Note: the PDK is modified. The flow below ran on ASAP7 with modified .lib files, in which the cells' delays, pin capacitances and power were randomly rescaled. The results are therefore not those of the original ASAP7. The other PDK files (.lef, .gds, wire RC) are unchanged.

==> src/rtl/integer_execute_if.sv <==
// Issue-side bundle into the integer execute stage plus its registered result,
// resolve and redirect outputs.
interface integer_execute_if #(
   parameter int unsigned XLEN         = 32,
   parameter int unsigned ROB_ID_WIDTH = 5
) ();

   logic                    issue_valid;
   logic [XLEN-1:0]         src1_data;
   logic [XLEN-1:0]         src2_data;
   logic [XLEN-1:0]         imm;
   logic [XLEN-1:0]         pc;
   logic [ROB_ID_WIDTH-1:0] rob_id;
   logic [2:0]              funct3;
   logic                    is_r_type;
   logic                    is_i_type;
   logic                    is_b_type;
   logic                    is_u_type;
   logic                    is_j_type;
   logic                    is_sub;
   logic                    is_sra_srai;
   logic                    is_lui;
   logic                    is_jalr;
   logic                    br_dir_pred;

   logic [ROB_ID_WIDTH-1:0] rob_head_id;
   logic                    recovery_done;

   logic                    alu_broadcast_valid;
   logic [ROB_ID_WIDTH-1:0] alu_broadcast_rob_id;
   logic [XLEN-1:0]         alu_broadcast_reg_data;
   logic                    br_resolve_valid;
   logic [ROB_ID_WIDTH-1:0] br_resolve_rob_id;
   logic                    br_resolve_taken;
   logic                    redirect_valid;
   logic [XLEN-1:0]         redirect_pc;
   logic                    recovering;

   modport master (
      output issue_valid, src1_data, src2_data, imm, pc, rob_id, funct3,
             is_r_type, is_i_type, is_b_type, is_u_type, is_j_type,
             is_sub, is_sra_srai, is_lui, is_jalr, br_dir_pred,
             rob_head_id, recovery_done,
      input  alu_broadcast_valid, alu_broadcast_rob_id, alu_broadcast_reg_data,
             br_resolve_valid, br_resolve_rob_id, br_resolve_taken,
             redirect_valid, redirect_pc, recovering
   );

   modport slave (
      input  issue_valid, src1_data, src2_data, imm, pc, rob_id, funct3,
             is_r_type, is_i_type, is_b_type, is_u_type, is_j_type,
             is_sub, is_sra_srai, is_lui, is_jalr, br_dir_pred,
             rob_head_id, recovery_done,
      output alu_broadcast_valid, alu_broadcast_rob_id, alu_broadcast_reg_data,
             br_resolve_valid, br_resolve_rob_id, br_resolve_taken,
             redirect_valid, redirect_pc, recovering
   );

endinterface

==> src/rtl/integer_execute.sv <==
// Integer execute stage: single-cycle ALU/branch evaluation with registered outputs
// and wrong-path squashing while the ROB recovers from a mispredict.
module integer_execute #(
   parameter int unsigned XLEN         = 32,
   parameter int unsigned ROB_ID_WIDTH = 5
) (
   input logic               clk,
   input logic               rst_aL,
   integer_execute_if.slave  bus
);

   localparam logic [0:0] StIdle    = 1'b0;
   localparam logic [0:0] StRecover = 1'b1;

   logic [0:0]              state_q, state_d;
   logic [ROB_ID_WIDTH-1:0] saved_tag_q, saved_tag_d;

   logic [XLEN-1:0] op2;
   logic [4:0]      shamt;
   logic [XLEN-1:0] add_res;
   logic [XLEN-1:0] sub_res;
   logic [XLEN-1:0] alu_res;
   logic [XLEN-1:0] pc_plus_imm;
   logic [XLEN-1:0] pc_plus4;
   logic [XLEN-1:0] jalr_sum;
   logic [XLEN-1:0] jalr_target;
   logic [XLEN-1:0] result;
   logic            lt_s;
   logic            lt_u;
   logic            eq;
   logic            br_cond;

   logic            is_jump;
   logic            is_ctrl;
   logic            taken;
   logic [XLEN-1:0] target;
   logic            mispredict;
   logic [XLEN-1:0] next_pc;

   logic [ROB_ID_WIDTH-1:0] age_in;
   logic [ROB_ID_WIDTH-1:0] age_saved;
   logic                    older;
   logic                    squash;
   logic                    exec;

   assign op2   = bus.is_r_type ? bus.src2_data : bus.imm;
   assign shamt = op2[4:0];

   assign add_res = bus.src1_data + op2;
   assign sub_res = bus.src1_data - op2;
   assign lt_s    = $signed(bus.src1_data) < $signed(op2);
   assign lt_u    = bus.src1_data < op2;

   always_comb begin
      alu_res = '0;
      unique case (bus.funct3)
         3'b000: alu_res = (bus.is_r_type && bus.is_sub) ? sub_res : add_res;
         3'b001: alu_res = bus.src1_data << shamt;
         3'b010: alu_res = {{(XLEN-1){1'b0}}, lt_s};
         3'b011: alu_res = {{(XLEN-1){1'b0}}, lt_u};
         3'b100: alu_res = bus.src1_data ^ op2;
         3'b101: alu_res = bus.is_sra_srai ? XLEN'($signed(bus.src1_data) >>> shamt)
                                           : bus.src1_data >> shamt;
         3'b110: alu_res = bus.src1_data | op2;
         3'b111: alu_res = bus.src1_data & op2;
         default: alu_res = '0;
      endcase
   end

   assign pc_plus_imm = bus.pc + bus.imm;
   assign pc_plus4    = bus.pc + XLEN'(4);
   assign jalr_sum    = bus.src1_data + bus.imm;
   assign jalr_target = {jalr_sum[XLEN-1:1], 1'b0};

   // Branches always compare the two register sources, never the immediate.
   assign eq = bus.src1_data == bus.src2_data;

   always_comb begin
      br_cond = 1'b0;
      case (bus.funct3)
         3'b000: br_cond = eq;
         3'b001: br_cond = !eq;
         3'b100: br_cond = $signed(bus.src1_data) < $signed(bus.src2_data);
         3'b101: br_cond = $signed(bus.src1_data) >= $signed(bus.src2_data);
         3'b110: br_cond = bus.src1_data < bus.src2_data;
         3'b111: br_cond = bus.src1_data >= bus.src2_data;
         default: br_cond = 1'b0;
      endcase
   end

   always_comb begin
      result = '0;
      if (bus.is_u_type) begin
         result = bus.is_lui ? bus.imm : pc_plus_imm;
      end else if (bus.is_j_type || bus.is_jalr) begin
         result = pc_plus4;
      end else if (bus.is_r_type || bus.is_i_type) begin
         result = alu_res;
      end
   end

   assign is_jump    = bus.is_j_type || bus.is_jalr;
   assign is_ctrl    = bus.is_b_type || is_jump;
   assign taken      = is_jump || (bus.is_b_type && br_cond);
   assign target     = bus.is_jalr ? jalr_target : pc_plus_imm;
   assign mispredict = bus.is_b_type ? (br_cond != bus.br_dir_pred) : bus.is_jalr;
   assign next_pc    = taken ? target : pc_plus4;

   // Ages are distances from the ROB head, so tag wrap-around falls out of the subtraction.
   assign age_in    = bus.rob_id - bus.rob_head_id;
   assign age_saved = saved_tag_q - bus.rob_head_id;
   assign older     = age_in < age_saved;
   assign squash    = (state_q == StRecover) && !older;
   assign exec      = bus.issue_valid && !squash;

   // A fresh mispredict outranks a same-cycle recovery_done: a new recovery is starting.
   always_comb begin
      state_d     = state_q;
      saved_tag_d = saved_tag_q;
      if (exec && is_ctrl && mispredict) begin
         state_d     = StRecover;
         saved_tag_d = bus.rob_id;
      end else if ((state_q == StRecover) && bus.recovery_done) begin
         state_d = StIdle;
      end
   end

   always_ff @(posedge clk or negedge rst_aL) begin
      if (!rst_aL) begin
         state_q     <= StIdle;
         saved_tag_q <= '0;
      end else begin
         state_q     <= state_d;
         saved_tag_q <= saved_tag_d;
      end
   end

   always_ff @(posedge clk or negedge rst_aL) begin
      if (!rst_aL) begin
         bus.alu_broadcast_valid    <= 1'b0;
         bus.alu_broadcast_rob_id   <= '0;
         bus.alu_broadcast_reg_data <= '0;
         bus.br_resolve_valid       <= 1'b0;
         bus.br_resolve_rob_id      <= '0;
         bus.br_resolve_taken       <= 1'b0;
         bus.redirect_valid         <= 1'b0;
         bus.redirect_pc            <= '0;
      end else begin
         bus.alu_broadcast_valid    <= exec && !bus.is_b_type;
         bus.alu_broadcast_rob_id   <= exec ? bus.rob_id : '0;
         bus.alu_broadcast_reg_data <= (exec && !bus.is_b_type) ? result : '0;
         bus.br_resolve_valid       <= exec && is_ctrl;
         bus.br_resolve_rob_id      <= (exec && is_ctrl) ? bus.rob_id : '0;
         bus.br_resolve_taken       <= exec && is_ctrl && taken;
         bus.redirect_valid         <= exec && is_ctrl && mispredict;
         bus.redirect_pc            <= (exec && is_ctrl && mispredict) ? next_pc : '0;
      end
   end

   assign bus.recovering = (state_q == StRecover);

endmodule

==> src/flat_wrapper.sv <==
// flat-port wrapper written by rule: the top's interface ports become plain ports
module integer_execute_flat 
#(
   parameter int unsigned XLEN         = 32,
   parameter int unsigned ROB_ID_WIDTH = 5
)
  (clk, rst_aL, bus_issue_valid, bus_src1_data, bus_src2_data, bus_imm, bus_pc, bus_rob_id, bus_funct3, bus_is_r_type, bus_is_i_type, bus_is_b_type, bus_is_u_type, bus_is_j_type, bus_is_sub, bus_is_sra_srai, bus_is_lui, bus_is_jalr, bus_br_dir_pred, bus_rob_head_id, bus_recovery_done, bus_alu_broadcast_valid, bus_alu_broadcast_rob_id, bus_alu_broadcast_reg_data, bus_br_resolve_valid, bus_br_resolve_rob_id, bus_br_resolve_taken, bus_redirect_valid, bus_redirect_pc, bus_recovering);
  integer_execute_if #(.XLEN(XLEN), .ROB_ID_WIDTH(ROB_ID_WIDTH)) bus_i ();
  input logic clk;
  input logic rst_aL;
  input wire logic [$bits(bus_i.issue_valid)-1:0] bus_issue_valid;
  input wire logic [$bits(bus_i.src1_data)-1:0] bus_src1_data;
  input wire logic [$bits(bus_i.src2_data)-1:0] bus_src2_data;
  input wire logic [$bits(bus_i.imm)-1:0] bus_imm;
  input wire logic [$bits(bus_i.pc)-1:0] bus_pc;
  input wire logic [$bits(bus_i.rob_id)-1:0] bus_rob_id;
  input wire logic [$bits(bus_i.funct3)-1:0] bus_funct3;
  input wire logic [$bits(bus_i.is_r_type)-1:0] bus_is_r_type;
  input wire logic [$bits(bus_i.is_i_type)-1:0] bus_is_i_type;
  input wire logic [$bits(bus_i.is_b_type)-1:0] bus_is_b_type;
  input wire logic [$bits(bus_i.is_u_type)-1:0] bus_is_u_type;
  input wire logic [$bits(bus_i.is_j_type)-1:0] bus_is_j_type;
  input wire logic [$bits(bus_i.is_sub)-1:0] bus_is_sub;
  input wire logic [$bits(bus_i.is_sra_srai)-1:0] bus_is_sra_srai;
  input wire logic [$bits(bus_i.is_lui)-1:0] bus_is_lui;
  input wire logic [$bits(bus_i.is_jalr)-1:0] bus_is_jalr;
  input wire logic [$bits(bus_i.br_dir_pred)-1:0] bus_br_dir_pred;
  input wire logic [$bits(bus_i.rob_head_id)-1:0] bus_rob_head_id;
  input wire logic [$bits(bus_i.recovery_done)-1:0] bus_recovery_done;
  output wire logic [$bits(bus_i.alu_broadcast_valid)-1:0] bus_alu_broadcast_valid;
  output wire logic [$bits(bus_i.alu_broadcast_rob_id)-1:0] bus_alu_broadcast_rob_id;
  output wire logic [$bits(bus_i.alu_broadcast_reg_data)-1:0] bus_alu_broadcast_reg_data;
  output wire logic [$bits(bus_i.br_resolve_valid)-1:0] bus_br_resolve_valid;
  output wire logic [$bits(bus_i.br_resolve_rob_id)-1:0] bus_br_resolve_rob_id;
  output wire logic [$bits(bus_i.br_resolve_taken)-1:0] bus_br_resolve_taken;
  output wire logic [$bits(bus_i.redirect_valid)-1:0] bus_redirect_valid;
  output wire logic [$bits(bus_i.redirect_pc)-1:0] bus_redirect_pc;
  output wire logic [$bits(bus_i.recovering)-1:0] bus_recovering;
  assign bus_i.issue_valid = bus_issue_valid;
  assign bus_i.src1_data = bus_src1_data;
  assign bus_i.src2_data = bus_src2_data;
  assign bus_i.imm = bus_imm;
  assign bus_i.pc = bus_pc;
  assign bus_i.rob_id = bus_rob_id;
  assign bus_i.funct3 = bus_funct3;
  assign bus_i.is_r_type = bus_is_r_type;
  assign bus_i.is_i_type = bus_is_i_type;
  assign bus_i.is_b_type = bus_is_b_type;
  assign bus_i.is_u_type = bus_is_u_type;
  assign bus_i.is_j_type = bus_is_j_type;
  assign bus_i.is_sub = bus_is_sub;
  assign bus_i.is_sra_srai = bus_is_sra_srai;
  assign bus_i.is_lui = bus_is_lui;
  assign bus_i.is_jalr = bus_is_jalr;
  assign bus_i.br_dir_pred = bus_br_dir_pred;
  assign bus_i.rob_head_id = bus_rob_head_id;
  assign bus_i.recovery_done = bus_recovery_done;
  assign bus_alu_broadcast_valid = bus_i.alu_broadcast_valid;
  assign bus_alu_broadcast_rob_id = bus_i.alu_broadcast_rob_id;
  assign bus_alu_broadcast_reg_data = bus_i.alu_broadcast_reg_data;
  assign bus_br_resolve_valid = bus_i.br_resolve_valid;
  assign bus_br_resolve_rob_id = bus_i.br_resolve_rob_id;
  assign bus_br_resolve_taken = bus_i.br_resolve_taken;
  assign bus_redirect_valid = bus_i.redirect_valid;
  assign bus_redirect_pc = bus_i.redirect_pc;
  assign bus_recovering = bus_i.recovering;
  integer_execute #(.XLEN(XLEN), .ROB_ID_WIDTH(ROB_ID_WIDTH)) u_core (.clk(clk), .rst_aL(rst_aL), .bus(bus_i));
endmodule
==> config.mk <==
export PLATFORM = asap7
export DESIGN_NAME = integer_execute_flat
export DESIGN_NICKNAME = d
export VERILOG_FILES = /design/src/rtl/integer_execute_if.sv /design/src/rtl/integer_execute.sv /design/src/flat_wrapper.sv
export SDC_FILE = /design/constraint.sdc
export NUM_CORES = 1
export LEC_CHECK = 0
export BUFFER_PORTS_ARGS = -buffer_cell BUFx4_ASAP7_75t_R
export CORE_MARGIN = 1
export CORE_UTILIZATION = 60
export CORNER = TC
export CTS_CLUSTER_SIZE = 30
export DETAILED_ROUTE_END_ITERATION = 6
export HOLD_SLACK_MARGIN = 12.0
export PLACE_DENSITY = 0.82
export SLEW_MARGIN = 15
export SYNTH_ARGS = -nofsm -noshare
export SYNTH_HDL_FRONTEND = slang
export SYNTH_SLANG_ARGS = --single-unit
export TC_NLDM_LIB_FILES = /design/modified/asap7sc7p5t_AO_RVT_TT_nldm_211120.lib /design/modified/asap7sc7p5t_INVBUF_RVT_TT_nldm_220122.lib /design/modified/asap7sc7p5t_OA_RVT_TT_nldm_211120.lib /design/modified/asap7sc7p5t_SIMPLE_RVT_TT_nldm_211120.lib /design/modified/asap7sc7p5t_SEQ_RVT_TT_nldm_220123.lib
export TNS_END_PERCENT = 5
==> constraint.sdc <==
# times in ps, capacitances in fF
create_clock -name clk -period 705 [get_ports clk]
set_input_delay 176.25 -clock clk [delete_from_list [all_inputs] [get_ports clk]]
set_output_delay 176.25 -clock clk [all_outputs]
set_load 1 [all_outputs]
==> asap7_excerpts/config.mk <==
# Excerpt of asap7/config.mk
# The design's config.mk overrides what is set with ?=.
export DONT_USE_CELLS          = *x1p*_ASAP7* *xp*_ASAP7*
export DONT_USE_CELLS          += SDF* ICG*
export IO_PLACER_H             ?= M4
export IO_PLACER_V             ?= M5
export PLACE_DENSITY ?= 0.60
export MIN_ROUTING_LAYER       ?= M2
export MIN_CLK_ROUTING_LAYER   ?= M4
export MAX_ROUTING_LAYER       ?= M7
==> asap7_excerpts/tech.lef <==
# Excerpt of asap7/lef/asap7_tech_1x_201209.lef
LAYER M1
  TYPE ROUTING ;
  DIRECTION VERTICAL ;
  PITCH 0.036 ;
  WIDTH 0.018 ;
END M1
LAYER M2
  TYPE ROUTING ;
  DIRECTION HORIZONTAL ;
  WIDTH 0.018 ;
  PITCH 0.045 0.036 ;
END M2
LAYER M3
  TYPE ROUTING ;
  DIRECTION VERTICAL ;
  PITCH 0.036 ;
  WIDTH 0.018 ;
END M3
LAYER M4
  TYPE ROUTING ;
  DIRECTION HORIZONTAL ;
  PITCH 0.048 ;
  WIDTH 0.024 ;
END M4
LAYER M5
  TYPE ROUTING ;
  DIRECTION VERTICAL ;
  PITCH 0.048 ;
  WIDTH 0.024 ;
END M5
LAYER M6
  TYPE ROUTING ;
  DIRECTION HORIZONTAL ;
  PITCH 0.064 ;
  WIDTH 0.032 ;
END M6
LAYER M7
  TYPE ROUTING ;
  DIRECTION VERTICAL ;
  PITCH 0.064 ;
  WIDTH 0.032 ;
  TYPE ROUTING ;
  DIRECTION VERTICAL ;
END M7
# Excerpt of asap7/lef/asap7sc7p5t_28_R_1x_220121a.lef
SITE asap7sc7p5t
  CLASS CORE ;
  SIZE 0.054 BY 0.270 ;
END asap7sc7p5t
==> asap7_excerpts/setRC.tcl <==
# Excerpt of asap7/setRC.tcl
# Resistance in kohm and capacitance in fF, per um of wire. Final timing uses extracted values instead.
set_layer_rc -layer M2 -resistance 4.62311E-02 -capacitance 1.84542E-01
set_layer_rc -layer M3 -resistance 3.63251E-02 -capacitance 1.53955E-01
set_layer_rc -layer M4 -resistance 2.03083E-02 -capacitance 1.89434E-01
set_layer_rc -layer M5 -resistance 1.93005E-02 -capacitance 1.71593E-01
set_layer_rc -layer M6 -resistance 1.18619E-02 -capacitance 1.76146E-01
set_layer_rc -layer M7 -resistance 1.25311E-02 -capacitance 1.47030E-01
set_wire_rc -signal -resistance 3.23151E-02 -capacitance 1.73323E-01
set_wire_rc -clock -resistance 5.13971E-02 -capacitance 1.44549E-01
==> asap7_excerpts/modified/cells.lib <==
/* Modified .lib (not the original ASAP7 values) */
/* An excerpt, not the whole library; the values are the modified ones that the flow read. Cells:
   for some kinds of gate, the type with the most total area after synthesis. Some cells of the
   worst setup path after synthesis are included. Delay tables are given for some arcs of that path,
   cut to the rows and columns near its slews and loads. Of an arc's conditions, only those that set
   its delay on the path are kept. The other tables are samples, cut to their first index points.
   Units and nominal conditions, the same in each file, are given once. Other cells, attributes and
   tables are omitted. */
/* /design/modified/asap7sc7p5t_AO_RVT_TT_nldm_211120.lib (modified) */
library (asap7sc7p5t_AO_RVT_TT_nldm_211120) {
  delay_model : table_lookup;
  capacitive_load_unit (1,ff);
  leakage_power_unit : "1pW";
  time_unit : "1ps";
  voltage_unit : "1V";
  input_threshold_pct_fall : 50;
  input_threshold_pct_rise : 50;
  nom_voltage : 0.7;
  output_threshold_pct_fall : 50;
  output_threshold_pct_rise : 50;
  slew_lower_threshold_pct_fall : 10;
  slew_lower_threshold_pct_rise : 10;
  slew_upper_threshold_pct_fall : 90;
  slew_upper_threshold_pct_rise : 90;
  lu_table_template (delay_template_7x7_x1) {
    variable_1 : input_net_transition;
    variable_2 : total_output_net_capacitance;
  }
  power_lut_template (power_template_7x7_x1) {
    variable_1 : input_transition_time;
    variable_2 : total_output_net_capacitance;
  }
  cell (AO21x1_ASAP7_75t_R) {
    area : 0.08748;
    leakage_power () {
      value : 226.893;
    }
    pin (Y) {
      direction : output;
      function : "(A1 * A2) + (B)";
      max_capacitance : 46.08;
      timing () {
        related_pin : "A1";
        timing_sense : positive_unate;
        timing_type : combinational;
        cell_fall (delay_template_7x7_x1) {
          index_1 ("10, 20, 40, 80");
          index_2 ("0.72, 1.44, 2.88, 5.76");
          values ( \
            "18.84, 21.5471, 26.2363, 34.8453", \
            "21.7403, 24.4369, 29.1289, 37.753", \
            "26.6284, 29.4169, 34.1726, 42.8282", \
            "33.3086, 36.2152, 41.0497, 49.8056" \
          );
        }
      }
      internal_power () {
        related_pin : "B";
        when : "(!A1 * !A2)";
        rise_power (power_template_7x7_x1) {
          index_1 ("5, 10, 20");
          index_2 ("0.72, 1.44");
          values ( \
            "0.093997, 0.0977672", \
            "0.0901282, 0.0936854", \
            "0.0863375, 0.0893355" \
          );
        }
      }
    }
    pin (A1) {
      direction : input;
      capacitance : 0.533784;
      rise_capacitance : 0.533784;
      fall_capacitance : 0.52558;
    }
    pin (A2) {
      direction : input;
      capacitance : 0.547219;
      rise_capacitance : 0.547219;
      fall_capacitance : 0.546826;
    }
    pin (B) {
      direction : input;
      capacitance : 0.547908;
      rise_capacitance : 0.54193;
      fall_capacitance : 0.547908;
    }
  }
}
/* /design/modified/asap7sc7p5t_INVBUF_RVT_TT_nldm_220122.lib (modified) */
library (asap7sc7p5t_INVBUF_RVT_TT_nldm_211120) {
  lu_table_template (delay_template_7x7_x1) {
    variable_1 : input_net_transition;
    variable_2 : total_output_net_capacitance;
  }
  cell (BUFx2_ASAP7_75t_R) {
    area : 0.0729;
    leakage_power () {
      value : 267.395;
    }
    pin (Y) {
      direction : output;
      function : "A";
      max_capacitance : 92.16;
      timing () {
        related_pin : "A";
        timing_sense : positive_unate;
        timing_type : combinational;
        cell_rise (delay_template_7x7_x1) {
          index_1 ("5, 10, 20");
          index_2 ("1.44, 2.88");
          values ( \
            "22.4522, 26.8481", \
            "24.809, 29.1125", \
            "29.0921, 33.4246" \
          );
        }
      }
    }
    pin (A) {
      direction : input;
      capacitance : 0.443452;
      rise_capacitance : 0.443452;
      fall_capacitance : 0.443411;
    }
  }
  cell (INVx1_ASAP7_75t_R) {
    area : 0.04374;
    leakage_power () {
      value : 92.0858;
    }
    pin (Y) {
      direction : output;
      function : "!A";
      max_capacitance : 46.08;
      timing () {
        related_pin : "A";
        timing_sense : negative_unate;
        timing_type : combinational;
        cell_fall (delay_template_7x7_x1) {
          index_1 ("20, 40");
          index_2 ("0.72, 1.44, 2.88, 5.76");
          values ( \
            "7.98382, 10.5657, 14.5373, 21.8806", \
            "10.4825, 14.0799, 19.4207, 27.6887" \
          );
        }
      }
    }
    pin (A) {
      direction : input;
      capacitance : 0.489743;
      rise_capacitance : 0.489743;
      fall_capacitance : 0.489521;
    }
  }
}
/* /design/modified/asap7sc7p5t_OA_RVT_TT_nldm_211120.lib (modified) */
library (asap7sc7p5t_OA_RVT_TT_nldm_211120) {
  lu_table_template (delay_template_7x7_x1) {
    variable_1 : input_net_transition;
    variable_2 : total_output_net_capacitance;
  }
  cell (OA211x2_ASAP7_75t_R) {
    area : 0.11664;
    leakage_power () {
      value : 267.774;
    }
    pin (Y) {
      direction : output;
      function : "(A1 * B * C) + (A2 * B * C)";
      max_capacitance : 92.16;
    }
    pin (A1) {
      direction : input;
      capacitance : 0.444164;
      rise_capacitance : 0.439642;
      fall_capacitance : 0.444164;
    }
    pin (A2) {
      direction : input;
      capacitance : 0.470386;
      rise_capacitance : 0.470152;
      fall_capacitance : 0.470386;
    }
    pin (B) {
      direction : input;
      capacitance : 0.358369;
      rise_capacitance : 0.358369;
      fall_capacitance : 0.35267;
    }
    pin (C) {
      direction : input;
      capacitance : 0.368053;
      rise_capacitance : 0.368053;
      fall_capacitance : 0.360229;
    }
  }
  cell (OAI21x1_ASAP7_75t_R) {
    area : 0.11664;
    pin (Y) {
      direction : output;
      function : "(!A1 * !A2) + (!B)";
      max_capacitance : 46.08;
      timing () {
        related_pin : "A1";
        timing_sense : negative_unate;
        timing_type : combinational;
        cell_fall (delay_template_7x7_x1) {
          index_1 ("20, 40, 80");
          index_2 ("1.44, 2.88");
          values ( \
            "13.9072, 18.7036", \
            "17.208, 22.8555", \
            "21.806, 28.9909" \
          );
        }
      }
    }
    pin (A1) {
      direction : input;
      capacitance : 1.01228;
      rise_capacitance : 1.01228;
      fall_capacitance : 0.998316;
    }
    pin (A2) {
      direction : input;
      capacitance : 0.866772;
      rise_capacitance : 0.866772;
      fall_capacitance : 0.866704;
    }
    pin (B) {
      direction : input;
      capacitance : 1.13813;
      rise_capacitance : 1.13618;
      fall_capacitance : 1.13813;
    }
  }
}
/* /design/modified/asap7sc7p5t_SIMPLE_RVT_TT_nldm_211120.lib (modified) */
library (asap7sc7p5t_SIMPLE_RVT_TT_nldm_211120) {
  lu_table_template (delay_template_7x7_x1) {
    variable_1 : input_net_transition;
    variable_2 : total_output_net_capacitance;
  }
  power_lut_template (power_template_7x7_x1) {
    variable_1 : input_transition_time;
    variable_2 : total_output_net_capacitance;
  }
  cell (AND2x2_ASAP7_75t_R) {
    area : 0.08748;
    leakage_power () {
      value : 340.014;
    }
    pin (Y) {
      direction : output;
      function : "(A * B)";
      max_capacitance : 92.16;
      timing () {
        related_pin : "B";
        timing_sense : positive_unate;
        timing_type : combinational;
        cell_fall (delay_template_7x7_x1) {
          index_1 ("20, 40");
          index_2 ("1.44, 2.88, 5.76");
          values ( \
            "20.2292, 22.795, 27.202", \
            "25.5911, 28.246, 32.6393" \
          );
        }
      }
      internal_power () {
        related_pin : "B";
        rise_power (power_template_7x7_x1) {
          index_1 ("5, 10");
          index_2 ("1.44, 2.88, 5.76");
          values ( \
            "0.175097, 0.183024, 0.191141", \
            "0.171715, 0.179555, 0.187858" \
          );
        }
      }
    }
    pin (A) {
      direction : input;
      capacitance : 0.372161;
      rise_capacitance : 0.372161;
      fall_capacitance : 0.361979;
    }
    pin (B) {
      direction : input;
      capacitance : 0.405268;
      rise_capacitance : 0.405039;
      fall_capacitance : 0.405268;
    }
  }
  cell (FAx1_ASAP7_75t_R) {
    area : 0.20412;
    pin (CON) {
      direction : output;
      function : "(!A * !B) + (!A * !CI) + (!B * !CI)";
      max_capacitance : 46.08;
      timing () {
        related_pin : "CI";
        timing_sense : negative_unate;
        timing_type : combinational;
        when : "(!A * B)";
        cell_rise (delay_template_7x7_x1) {
          index_1 ("5, 10, 20, 40");
          index_2 ("0.72, 1.44");
          values ( \
            "15.5645, 20.4614", \
            "16.8607, 21.7372", \
            "19.3959, 24.3456", \
            "24.7655, 29.8905" \
          );
        }
      }
    }
    pin (SN) {
      direction : output;
      function : "(A * B * !CI) + (A * !B * CI) + (!A * B * CI) + (!A * !B * !CI)";
      max_capacitance : 46.08;
    }
    pin (A) {
      direction : input;
      capacitance : 1.69907;
      rise_capacitance : 1.69566;
      fall_capacitance : 1.69907;
    }
    pin (B) {
      direction : input;
      capacitance : 1.85694;
      rise_capacitance : 1.85615;
      fall_capacitance : 1.85694;
    }
    pin (CI) {
      direction : input;
      capacitance : 1.38985;
      rise_capacitance : 1.38784;
      fall_capacitance : 1.38985;
    }
  }
  cell (MAJx2_ASAP7_75t_R) {
    area : 0.13122;
    leakage_power () {
      value : 312.659;
    }
    pin (Y) {
      direction : output;
      function : "(A * B) + (A * C) + (B * C)";
      max_capacitance : 92.16;
    }
    pin (A) {
      direction : input;
      capacitance : 0.555785;
      rise_capacitance : 0.555446;
      fall_capacitance : 0.555785;
    }
    pin (B) {
      direction : input;
      capacitance : 1.04877;
      rise_capacitance : 1.04046;
      fall_capacitance : 1.04877;
    }
    pin (C) {
      direction : input;
      capacitance : 0.891879;
      rise_capacitance : 0.891879;
      fall_capacitance : 0.891106;
    }
  }
  cell (NAND2x1_ASAP7_75t_R) {
    area : 0.08748;
    leakage_power () {
      value : 136.853;
    }
    pin (Y) {
      direction : output;
      function : "(!A) + (!B)";
      max_capacitance : 46.08;
      timing () {
        related_pin : "A";
        timing_sense : negative_unate;
        timing_type : combinational;
        cell_rise (delay_template_7x7_x1) {
          index_1 ("5, 10");
          index_2 ("0.72, 1.44, 2.88");
          values ( \
            "11.5186, 14.8088, 21.2263", \
            "13.4227, 16.8209, 23.217" \
          );
        }
      }
    }
    pin (A) {
      direction : input;
      capacitance : 1.0595;
      rise_capacitance : 1.0595;
      fall_capacitance : 1.02075;
    }
    pin (B) {
      direction : input;
      capacitance : 1.05965;
      rise_capacitance : 1.05806;
      fall_capacitance : 1.05965;
    }
  }
  cell (NOR2x1_ASAP7_75t_R) {
    area : 0.08748;
    leakage_power () {
      value : 115.709;
    }
    pin (Y) {
      direction : output;
      function : "(!A * !B)";
      max_capacitance : 46.08;
      timing () {
        related_pin : "A";
        timing_sense : negative_unate;
        timing_type : combinational;
        cell_rise (delay_template_7x7_x1) {
          index_1 ("5, 10");
          index_2 ("0.72, 1.44, 2.88");
          values ( \
            "7.40693, 9.64603, 14.0571", \
            "8.60691, 10.8637, 15.2977" \
          );
        }
      }
    }
    pin (A) {
      direction : input;
      capacitance : 1.01137;
      rise_capacitance : 0.97338;
      fall_capacitance : 1.01137;
    }
    pin (B) {
      direction : input;
      capacitance : 1.02735;
      rise_capacitance : 1.02735;
      fall_capacitance : 1.02486;
    }
  }
  cell (OR2x2_ASAP7_75t_R) {
    area : 0.08748;
    leakage_power () {
      value : 252.312;
    }
    pin (Y) {
      direction : output;
      function : "(A) + (B)";
      max_capacitance : 92.16;
      timing () {
        related_pin : "A";
        timing_sense : positive_unate;
        timing_type : combinational;
        cell_rise (delay_template_7x7_x1) {
          index_1 ("5, 10");
          index_2 ("1.44, 2.88, 5.76");
          values ( \
            "22.0543, 26.0758, 33.2696", \
            "24.1572, 28.1976, 35.3948" \
          );
        }
      }
    }
    pin (A) {
      direction : input;
      capacitance : 0.405374;
      rise_capacitance : 0.396366;
      fall_capacitance : 0.405374;
    }
    pin (B) {
      direction : input;
      capacitance : 0.416611;
      rise_capacitance : 0.416611;
      fall_capacitance : 0.415647;
    }
  }
  cell (TIEHIx1_ASAP7_75t_R) {
    area : 0.04374;
    leakage_power () {
      value : 1.11358;
    }
    pin (H) {
      direction : output;
      function : "1";
    }
  }
  cell (XNOR2x2_ASAP7_75t_R) {
    area : 0.16038;
    leakage_power () {
      value : 359.536;
    }
    pin (Y) {
      direction : output;
      function : "(A * B) + (!A * !B)";
      max_capacitance : 92.16;
      timing () {
        related_pin : "B";
        timing_sense : negative_unate;
        timing_type : combinational;
        when : "!A";
        cell_rise (delay_template_7x7_x1) {
          index_1 ("5, 10");
          index_2 ("1.44, 2.88");
          values ( \
            "29.893, 33.3936", \
            "31.5216, 34.9989" \
          );
        }
      }
    }
    pin (A) {
      direction : input;
      capacitance : 0.904569;
      rise_capacitance : 0.900605;
      fall_capacitance : 0.904569;
    }
    pin (B) {
      direction : input;
      capacitance : 0.874524;
      rise_capacitance : 0.874524;
      fall_capacitance : 0.777266;
    }
  }
}
/* /design/modified/asap7sc7p5t_SEQ_RVT_TT_nldm_220123.lib (modified) */
library (asap7sc7p5t_SEQ_RVT_TT_nldm_220123) {
  lu_table_template (delay_template_7x7) {
    variable_1 : input_net_transition;
    variable_2 : total_output_net_capacitance;
  }
  power_lut_template (passive_power_template_7x1) {
    variable_1 : input_transition_time;
  }
  cell (DFFASRHQNx1_ASAP7_75t_R) {
    area : 0.37908;
    leakage_power () {
      value : 461.688;
    }
    pin (QN) {
      direction : output;
      function : "IQN";
      max_capacitance : 46.08;
      timing () {
        related_pin : "CLK";
        timing_sense : non_unate;
        timing_type : rising_edge;
        cell_rise (delay_template_7x7) {
          index_1 ("5, 10");
          index_2 ("0.72, 1.44");
          values ( \
            "50.7731, 55.9079", \
            "52.4806, 57.6136" \
          );
        }
      }
    }
    pin (CLK) {
      direction : input;
      capacitance : 0.444383;
      rise_capacitance : 0.444383;
      fall_capacitance : 0.442652;
      internal_power () {
        when : "(!D * !RESETN * !SETN * !QN)";
        rise_power (passive_power_template_7x1) {
          index_1 ("5, 10, 20");
          values ( \
            "0.285705, 0.282596, 0.277374" \
          );
        }
      }
    }
    pin (D) {
      direction : input;
      capacitance : 0.539212;
      rise_capacitance : 0.539212;
      fall_capacitance : 0.536405;
    }
    pin (RESETN) {
      direction : input;
      capacitance : 0.710198;
      rise_capacitance : 0.710198;
      fall_capacitance : 0.707831;
    }
    pin (SETN) {
      direction : input;
      capacitance : 1.03627;
      rise_capacitance : 1.03415;
      fall_capacitance : 1.03627;
    }
    ff (IQN,IQNN) {
      clear : "!SETN";
      clocked_on : "CLK";
      next_state : "!D";
      preset : "!RESETN";
    }
  }
}
Results with the modified .lib:
Word-level counts from Yosys, hierarchy flattened
Cells that the tools add are included.
Widths: inputs -> output; s select.
{"block": "word_totals", "out_inout_bits": 79, "regBits": 84, "in_bits": 155}
{"block": "classes", "n_bitwise": 3, "shift": 3, "add_sub_neg": 7, "n_mux": 18, "n_eq_ne": 9, "reduce_logical": 19, "order_cmp": 7}
{"cell": "$mux 32", "count": 11}
{"cell": "$pmux 32 s8", "count": 1}
{"cell": "$lt 32x32->1", "count": 4}
{"cell": "$add 32x32->32", "count": 3}
{"cell": "$ge 32x32->1", "count": 2}
{"cell": "$add 32x3->32 const B", "count": 1}
{"cell": "$and 32x32->32", "count": 1}
{"cell": "$eq 32x32->1", "count": 1}
{"cell": "$or 32x32->32", "count": 1}
{"cell": "$shl 32x5->32", "count": 1}
{"cell": "$shr 32x5->32", "count": 1}
{"cell": "$sshr 32x5->32", "count": 1}
{"cell": "$sub 32x32->32", "count": 1}
{"cell": "$xor 32x32->32", "count": 1}
{"cell": "$eq 3x3->1 const B", "count": 4}
{"cell": "$mux 5", "count": 2}
{"cell": "$sub 5x5->5", "count": 2}
{"cell": "$logic_and 1x1->1", "count": 9}
{"cell": "$eq 3x2->1 const B", "count": 2}
{"cell": "$pmux 1 s6", "count": 1}
{"cell": "$lt 5x5->1", "count": 1}
{"cell": "$logic_not 1->1", "count": 4}
{"cell": "$logic_or 1x1->1", "count": 4}
{"cell": "$eq 3x1->1 const B", "count": 1}
{"cell": "4 further kinds", "count": 6}

Logic depth before layout (Yosys ltp)
{"block": "logic_depth", "word_depth": 9, "ltp_mapped": 20, "mapped_depth_nobuf": 17}

Least setup slack after synthesis
Ideal clock, no wire load.
{"block": "synth_path", "path_type": "input to register", "start": "input port bus_src1_data[0]", "end": "register u_core.bus.redirect_pc[31] (netlist name)", "arrival_time_ps": 639.1, "setup_time_ps": 18.7, "n_path_buf": 3, "slack_ps": 47.2, "required_ps": 686.3, "path_stages": 20, "path_cell_list": "BUFx2 BUFx2 AND2x2 FAx1 INVx1 FAx1 INVx1 MAJx2 MAJx2 AO21x1 AO32x1 AO21x1 AO21x1 AOI21x1 OAI21x1 AO21x1 MAJx2 XNOR2x2 OA211x2 BUFx2"}
{"block": "synth_between", "elab_chain_cells": 7}
{"item": "start: declaration", "line_no": "flat_wrapper.sv:12", "text": "input wire logic [$bits(bus_i.src1_data)-1:0] bus_src1_data;"}
{"item": "branches (longest 6 deep; another with $ge 32x32->1)"}
{"item": "$mux 32 (*)", "line_no": "integer_execute.sv:156", "text": "bus.redirect_pc <= (exec && is_ctrl && mispredict) ? next_pc : '0;"}
Mark *: on every way between the ends.
A chain may end at the register's enable or synchronous reset.

Final worst setup path
{"block": "layout_path", "start": "input port bus_src1_data[22]", "end": "register u_core.bus.redirect_pc[5] (netlist name)"}
{"block": "layout_between", "elab_chain_cells": 7}
{"item": "branches (longest 2 deep; another with $ge 32x32->1)"}
{"item": "$pmux 1 s6 (*)", "line_no": "integer_execute.sv:80", "text": "case (bus.funct3)"}
{"item": "$ne 1x1->1 or $logic_and 1x1->1 (tied branches)", "line_no": "integer_execute.sv:106, integer_execute.sv:104"}
{"item": "$mux 1 or $logic_or 1x1->1 (tied branches)", "line_no": "integer_execute.sv:106, integer_execute.sv:104"}
{"item": "$logic_and 1x1->1 or $mux 32 (tied branches)", "line_no": "integer_execute.sv:156, integer_execute.sv:107"}
{"item": "$mux 32 (*)", "line_no": "integer_execute.sv:156"}
Marked as above.

The excerpt's cells in the synthesized netlist
{"cell": "AO21x1", "count": 378, "area_um2": 33.067}
{"cell": "DFFASRHQNx1", "count": 84, "area_um2": 31.843}
{"cell": "AND2x2", "count": 326, "area_um2": 28.518}
{"cell": "XNOR2x2", "count": 139, "area_um2": 22.293}
{"cell": "OA211x2", "count": 158, "area_um2": 18.429}
{"cell": "BUFx2", "count": 238, "area_um2": 17.350}
{"cell": "MAJx2", "count": 127, "area_um2": 16.665}
{"cell": "NAND2x1", "count": 119, "area_um2": 10.410}
{"cell": "INVx1", "count": 202, "area_um2": 8.835}
{"cell": "OR2x2", "count": 82, "area_um2": 7.173}
{"cell": "NOR2x1", "count": 65, "area_um2": 5.686}
{"cell": "OAI21x1", "count": 32, "area_um2": 3.732}
{"cell": "FAx1", "count": 10, "area_um2": 2.041}
{"cell": "TIEHIx1", "count": 1, "area_um2": 0.044}
{"cell": "types not in the excerpt (34)", "count": 739, "area_um2": 93.618}
{"cell": "all cells", "count": 2700, "area_um2": 299.706}

Worst setup path after synthesis, arc by arc
Ideal clock, no wire load.
{"block": "synth_path_start", "path_type": "input to register", "input_arrival_ps": 176.2}
{"cell": "BUFx2", "pins": "A -> Y", "edge_in_out": "fall -> fall", "in_slew_ps": 0.0, "load_cap_fF": 3.74, "arc_delay_ps": 28.0}
{"cell": "BUFx2", "pins": "A -> Y", "edge_in_out": "fall -> fall", "in_slew_ps": 22.4, "load_cap_fF": 5.90, "arc_delay_ps": 43.3}
{"cell": "AND2x2", "pins": "B -> Y", "edge_in_out": "fall -> fall", "in_slew_ps": 31.8, "load_cap_fF": 1.39, "arc_delay_ps": 23.3}
{"cell": "FAx1", "pins": "CI -> CON", "edge_in_out": "fall -> rise", "in_slew_ps": 8.5, "load_cap_fF": 0.49, "arc_delay_ps": 14.9}
{"cell": "INVx1", "pins": "A -> Y", "edge_in_out": "rise -> fall", "in_slew_ps": 25.9, "load_cap_fF": 2.28, "arc_delay_ps": 14.2}
{"cell": "FAx1", "pins": "CI -> CON", "edge_in_out": "fall -> rise", "in_slew_ps": 16.5, "load_cap_fF": 1.36, "arc_delay_ps": 22.9}
{"cell": "INVx1", "pins": "A -> Y", "edge_in_out": "rise -> fall", "in_slew_ps": 37.3, "load_cap_fF": 0.89, "arc_delay_ps": 11.0}
{"cell": "MAJx2", "pins": "C -> Y", "edge_in_out": "fall -> fall", "in_slew_ps": 11.8, "load_cap_fF": 0.89, "arc_delay_ps": 23.4}
{"cell": "MAJx2", "pins": "C -> Y", "edge_in_out": "fall -> fall", "in_slew_ps": 9.0, "load_cap_fF": 1.30, "arc_delay_ps": 23.6}
{"cell": "AO21x1", "pins": "A1 -> Y", "edge_in_out": "fall -> fall", "in_slew_ps": 10.2, "load_cap_fF": 1.25, "arc_delay_ps": 20.9}
{"cell": "AO32x1", "pins": "A2 -> Y", "edge_in_out": "fall -> fall", "in_slew_ps": 11.8, "load_cap_fF": 2.72, "arc_delay_ps": 34.0}
{"cell": "AO21x1", "pins": "A1 -> Y", "edge_in_out": "fall -> fall", "in_slew_ps": 22.0, "load_cap_fF": 1.85, "arc_delay_ps": 26.3}
{"cell": "AO21x1", "pins": "A1 -> Y", "edge_in_out": "fall -> fall", "in_slew_ps": 15.3, "load_cap_fF": 1.70, "arc_delay_ps": 23.9}
{"cell": "AOI21x1", "pins": "A2 -> Y", "edge_in_out": "fall -> rise", "in_slew_ps": 14.4, "load_cap_fF": 1.92, "arc_delay_ps": 15.6}
{"cell": "OAI21x1", "pins": "A1 -> Y", "edge_in_out": "rise -> fall", "in_slew_ps": 21.6, "load_cap_fF": 1.85, "arc_delay_ps": 15.6}
{"cell": "AO21x1", "pins": "A1 -> Y", "edge_in_out": "fall -> fall", "in_slew_ps": 20.1, "load_cap_fF": 0.89, "arc_delay_ps": 22.4}
{"cell": "MAJx2", "pins": "C -> Y", "edge_in_out": "fall -> fall", "in_slew_ps": 9.9, "load_cap_fF": 0.78, "arc_delay_ps": 22.7}
{"cell": "XNOR2x2", "pins": "B -> Y", "edge_in_out": "fall -> rise", "in_slew_ps": 8.7, "load_cap_fF": 0.47, "arc_delay_ps": 28.8}
{"cell": "OA211x2", "pins": "A2 -> Y", "edge_in_out": "rise -> rise", "in_slew_ps": 9.0, "load_cap_fF": 0.44, "arc_delay_ps": 25.5}
{"cell": "BUFx2", "pins": "A -> Y", "edge_in_out": "rise -> rise", "in_slew_ps": 11.1, "load_cap_fF": 0.54, "arc_delay_ps": 22.6}
{"block": "synth_path_end", "arrival_time_ps": 639.1, "required_ps": 686.3, "slack_ps": 47.2}

Results with the modified .lib:
==> out/metrics.yaml <==
worst_pin_slew_ps: 191
synthXorXnorAreaFrac: 0.133
num-fill-cells: 2586
powerDensity_nw_per_um2: 3020
remaining_drc_errors: 0
fmax_ghz: 1.57
hold_violations: 0
clk_pin_slew_ps: 23
reg2reg_to: "u_core.bus.alu_broadcast_reg_data[3]"
setup_viol: 0
nNetsFinal: 2993
yosysSeqAreaShare: 0.106
dr.first_iter.drc_count: 852
cts_resized: 0
synthAdderAreaFrac: 0.0624
m3RoutedLength_mm: 4.41
dr_wl_m4_mm: 1.52
cts_sinks: 84
yosys.area_share.simple: 0.234
setup_total_negative_slack_ps: 0
skew_ps: 6.32
dp_cells: 2980
die_area_um2: 593
setup_slack_ps: 66.1
irDropWorstVdd_mv: 1.90
crit_start: "bus_src1_data[22]"
wl_mm: 9.01
first_pass_iters: 5
drv_slew: 0
grt_pass1_wl_mm: 13.1
diodes: 0
postRouteAntennaNets: 0
layout_commonest_cell: "AO21x1"
post-route-min-period_ps: 639
rsz0062_at_grt: "no"
worstSetupPathType: "input port to flop"
cts_tree: "done"
total_power_mw: 0.967
ctsHoldBuffers: 0
grt-ovfl-total: 0
grt_pass1_vias: 23400
reg2reg_depth: 12
ys_types: 48
synth-main-ff-cell: "DFFASRHQNx1"
instances_no_fill: 2996
synthCells: 2700
outcome: "finished, final reports clean"
required_ps: 774
rr_startpoint: "u_core.saved_tag_q[0]"
final_layout_size_suffix_gt1_frac: 0.503
relSlewSlack: 0.404
core_um2: 494
drv_cap: 0
pre_cts_ws_ps: 5.46
initial_utilization: 0.607
synth_comb_area_leader: "compound AO/OA/AOI/OAI gates"
fin_crit_sh: 0.906
synth.ff_latch_count: 84
leakage_nw: 463
dp_hpwl_mm: 7.34
mostFrequentLayoutCells: "AO21x1 (377), AND2x2 (326), BUFx4 (233), INVx1 (202), OA211x2 (158)"
gp_congestion: 0.704
die_h_um: 24.3
syn_avg_cell_area_um2: 0.111
clk-insertion-delay-late_ps: 78
netlist_area_um2: 300
synth_compound_area_frac: 0.360
routedWlPerCell_um: 3.01
grtUsageTotal: 0.176
synth-warning-count: 1
num_io_pins: 234
numPortBuffers: 233
crit_arrival_ps: 707
area_growth_pct: 6.86
post-cts-setup-buffers: 0
end_kind: "flop"
wl_m2_mm: 2.62
row_count: 82
r2r_slack_ps: 182
hold_class: "flop to flop"
cts-root-buf: "BUFx8"
worstPathMaxFanout: 25
avgViaCountPerCell: 9.08
grt_max_degree: 65
critPathCapture: "u_core.bus.redirect_pc[5]"
fp.dieW_um: 24.3
synthArstFlopShare: 1.00
h-tree-depth: 3
num_vias: 27200
cts_buffers: 9
startpoint_type: "input port"
cts_max_path_buffers: 2
## worst min-delay path by stage
stage	end	depth (start not counted)	startpoint	slack, ps
2_1_floorplan	u_core.bus.recovering	1	u_core.bus.recovering	56
3_3_place_gp	u_core.bus.recovering	1	u_core.bus.recovering	59
3_5_place_dp	u_core.bus.recovering	1	u_core.bus.recovering	61
4_1_cts	u_core.bus.recovering	1	u_core.bus.recovering	61
5_1_grt	u_core.bus.recovering	1	u_core.bus.recovering	62
6_report	u_core.bus.recovering	1	u_core.bus.recovering	60
## stage by stage
step	area, um^2	utilization	hold slack (ps)
3_5_place_dp	318	0.643	61.4
5_1_grt	320	0.649	61.7
2_1_floorplan	303	-	56.4
3_3_place_gp	318	0.643	58.7
4_1_cts	320	0.648	61.2
6_report	320	0.649	60.5
## where the power goes
group | switching [mW] | leakage [nW] | internal (mW)
sequential | 0.00840 | 20.5 | 0.135
combinational | 0.331 | 437 | 0.390
clock | 0.0513 | 5.26 | 0.0505
## area by class of cell
cell class                      instances  area, um^2  area share
Multi-Input combinational cell       2132         237       0.739
Timing Repair Buffer                  314        32.0       0.100
Sequential cell                        84        31.8      0.0994
Inverter                              203        8.91      0.0278
Tap cell                              164        4.78      0.0149
Tie cell                               84        3.67      0.0115
Clock buffer                           11        1.72     0.00537
Clock inverter                          4       0.583     0.00182
## routing by layer
| metal | up-vias | share of wire | global-route usage |
|---|---|---|---|
| M7 | - | 0 | 0 |
| M6 | 0 | 0.00011 | 0 |
| M5 | 4 | 0.050 | 0.0512 |
| M4 | 372 | 0.17 | 0.0595 |
| M3 | 2919 | 0.49 | 0.372 |
| M2 | 14300 | 0.29 | 0.375 |
| M1 | 9625 | - | - |
## state kept, by name (all words and copies together), names as in the netlist
| register | flops |
|---|---|
| u_core.bus.alu_broadcast_rob_id | 5 |
| u_core.bus.alu_broadcast_reg_data | 32 |
| u_core.bus.br_resolve_rob_id | 5 |
| u_core.bus.br_resolve_taken | 1 |
| u_core.bus.redirect_pc | 32 |
| u_core.bus.recovering | 1 |
| u_core.bus.redirect_valid | 1 |
| u_core.saved_tag_q | 5 |
| u_core.bus.br_resolve_valid | 1 |
| u_core.bus.alu_broadcast_valid | 1 |
## critical path, stage by stage
cell and delay, ps:
BUFx4 34, XNOR2x1 29, AND3x1 22, AND5x1 27
OA211x2 45, OA211x2 41, OA211x2 39, OA21x2 27
OR4x1 54, AO21x1 35, BUFx6f 41, BUFx3 49
OR2x2 31, OA211x2 37
## synthesized netlist by cell type (82+ instances only)
library cell  instances  share of area
XOR2x2              100          0.054
MAJx2               127          0.056
AO21x1              378           0.11
XNOR2x2             139          0.074
INVx1               202          0.029
NAND2x1             119          0.035
AND2x2              326          0.095
OR2x2                82          0.024
OA211x2             158          0.061
BUFx2               238          0.058
AND3x1              110          0.032
DFFASRHQNx1          84           0.11
AO221x1              84          0.041
OA21x2              111          0.038
## cells by family (layout without fill, tap and decap cells)
logic type | Yosys count | count (layout)
AO/OA/AOI/OAI | 963 | 963
AND/OR/NAND/NOR | 785 | 785
buffers and inverters | 483 | 532
XOR/XNOR | 247 | 247
adder cells (fa/ha/maj) | 137 | 137
flip-flops | 84 | 84
other | 1 | 84
Power figures use the tool's default switching activity.
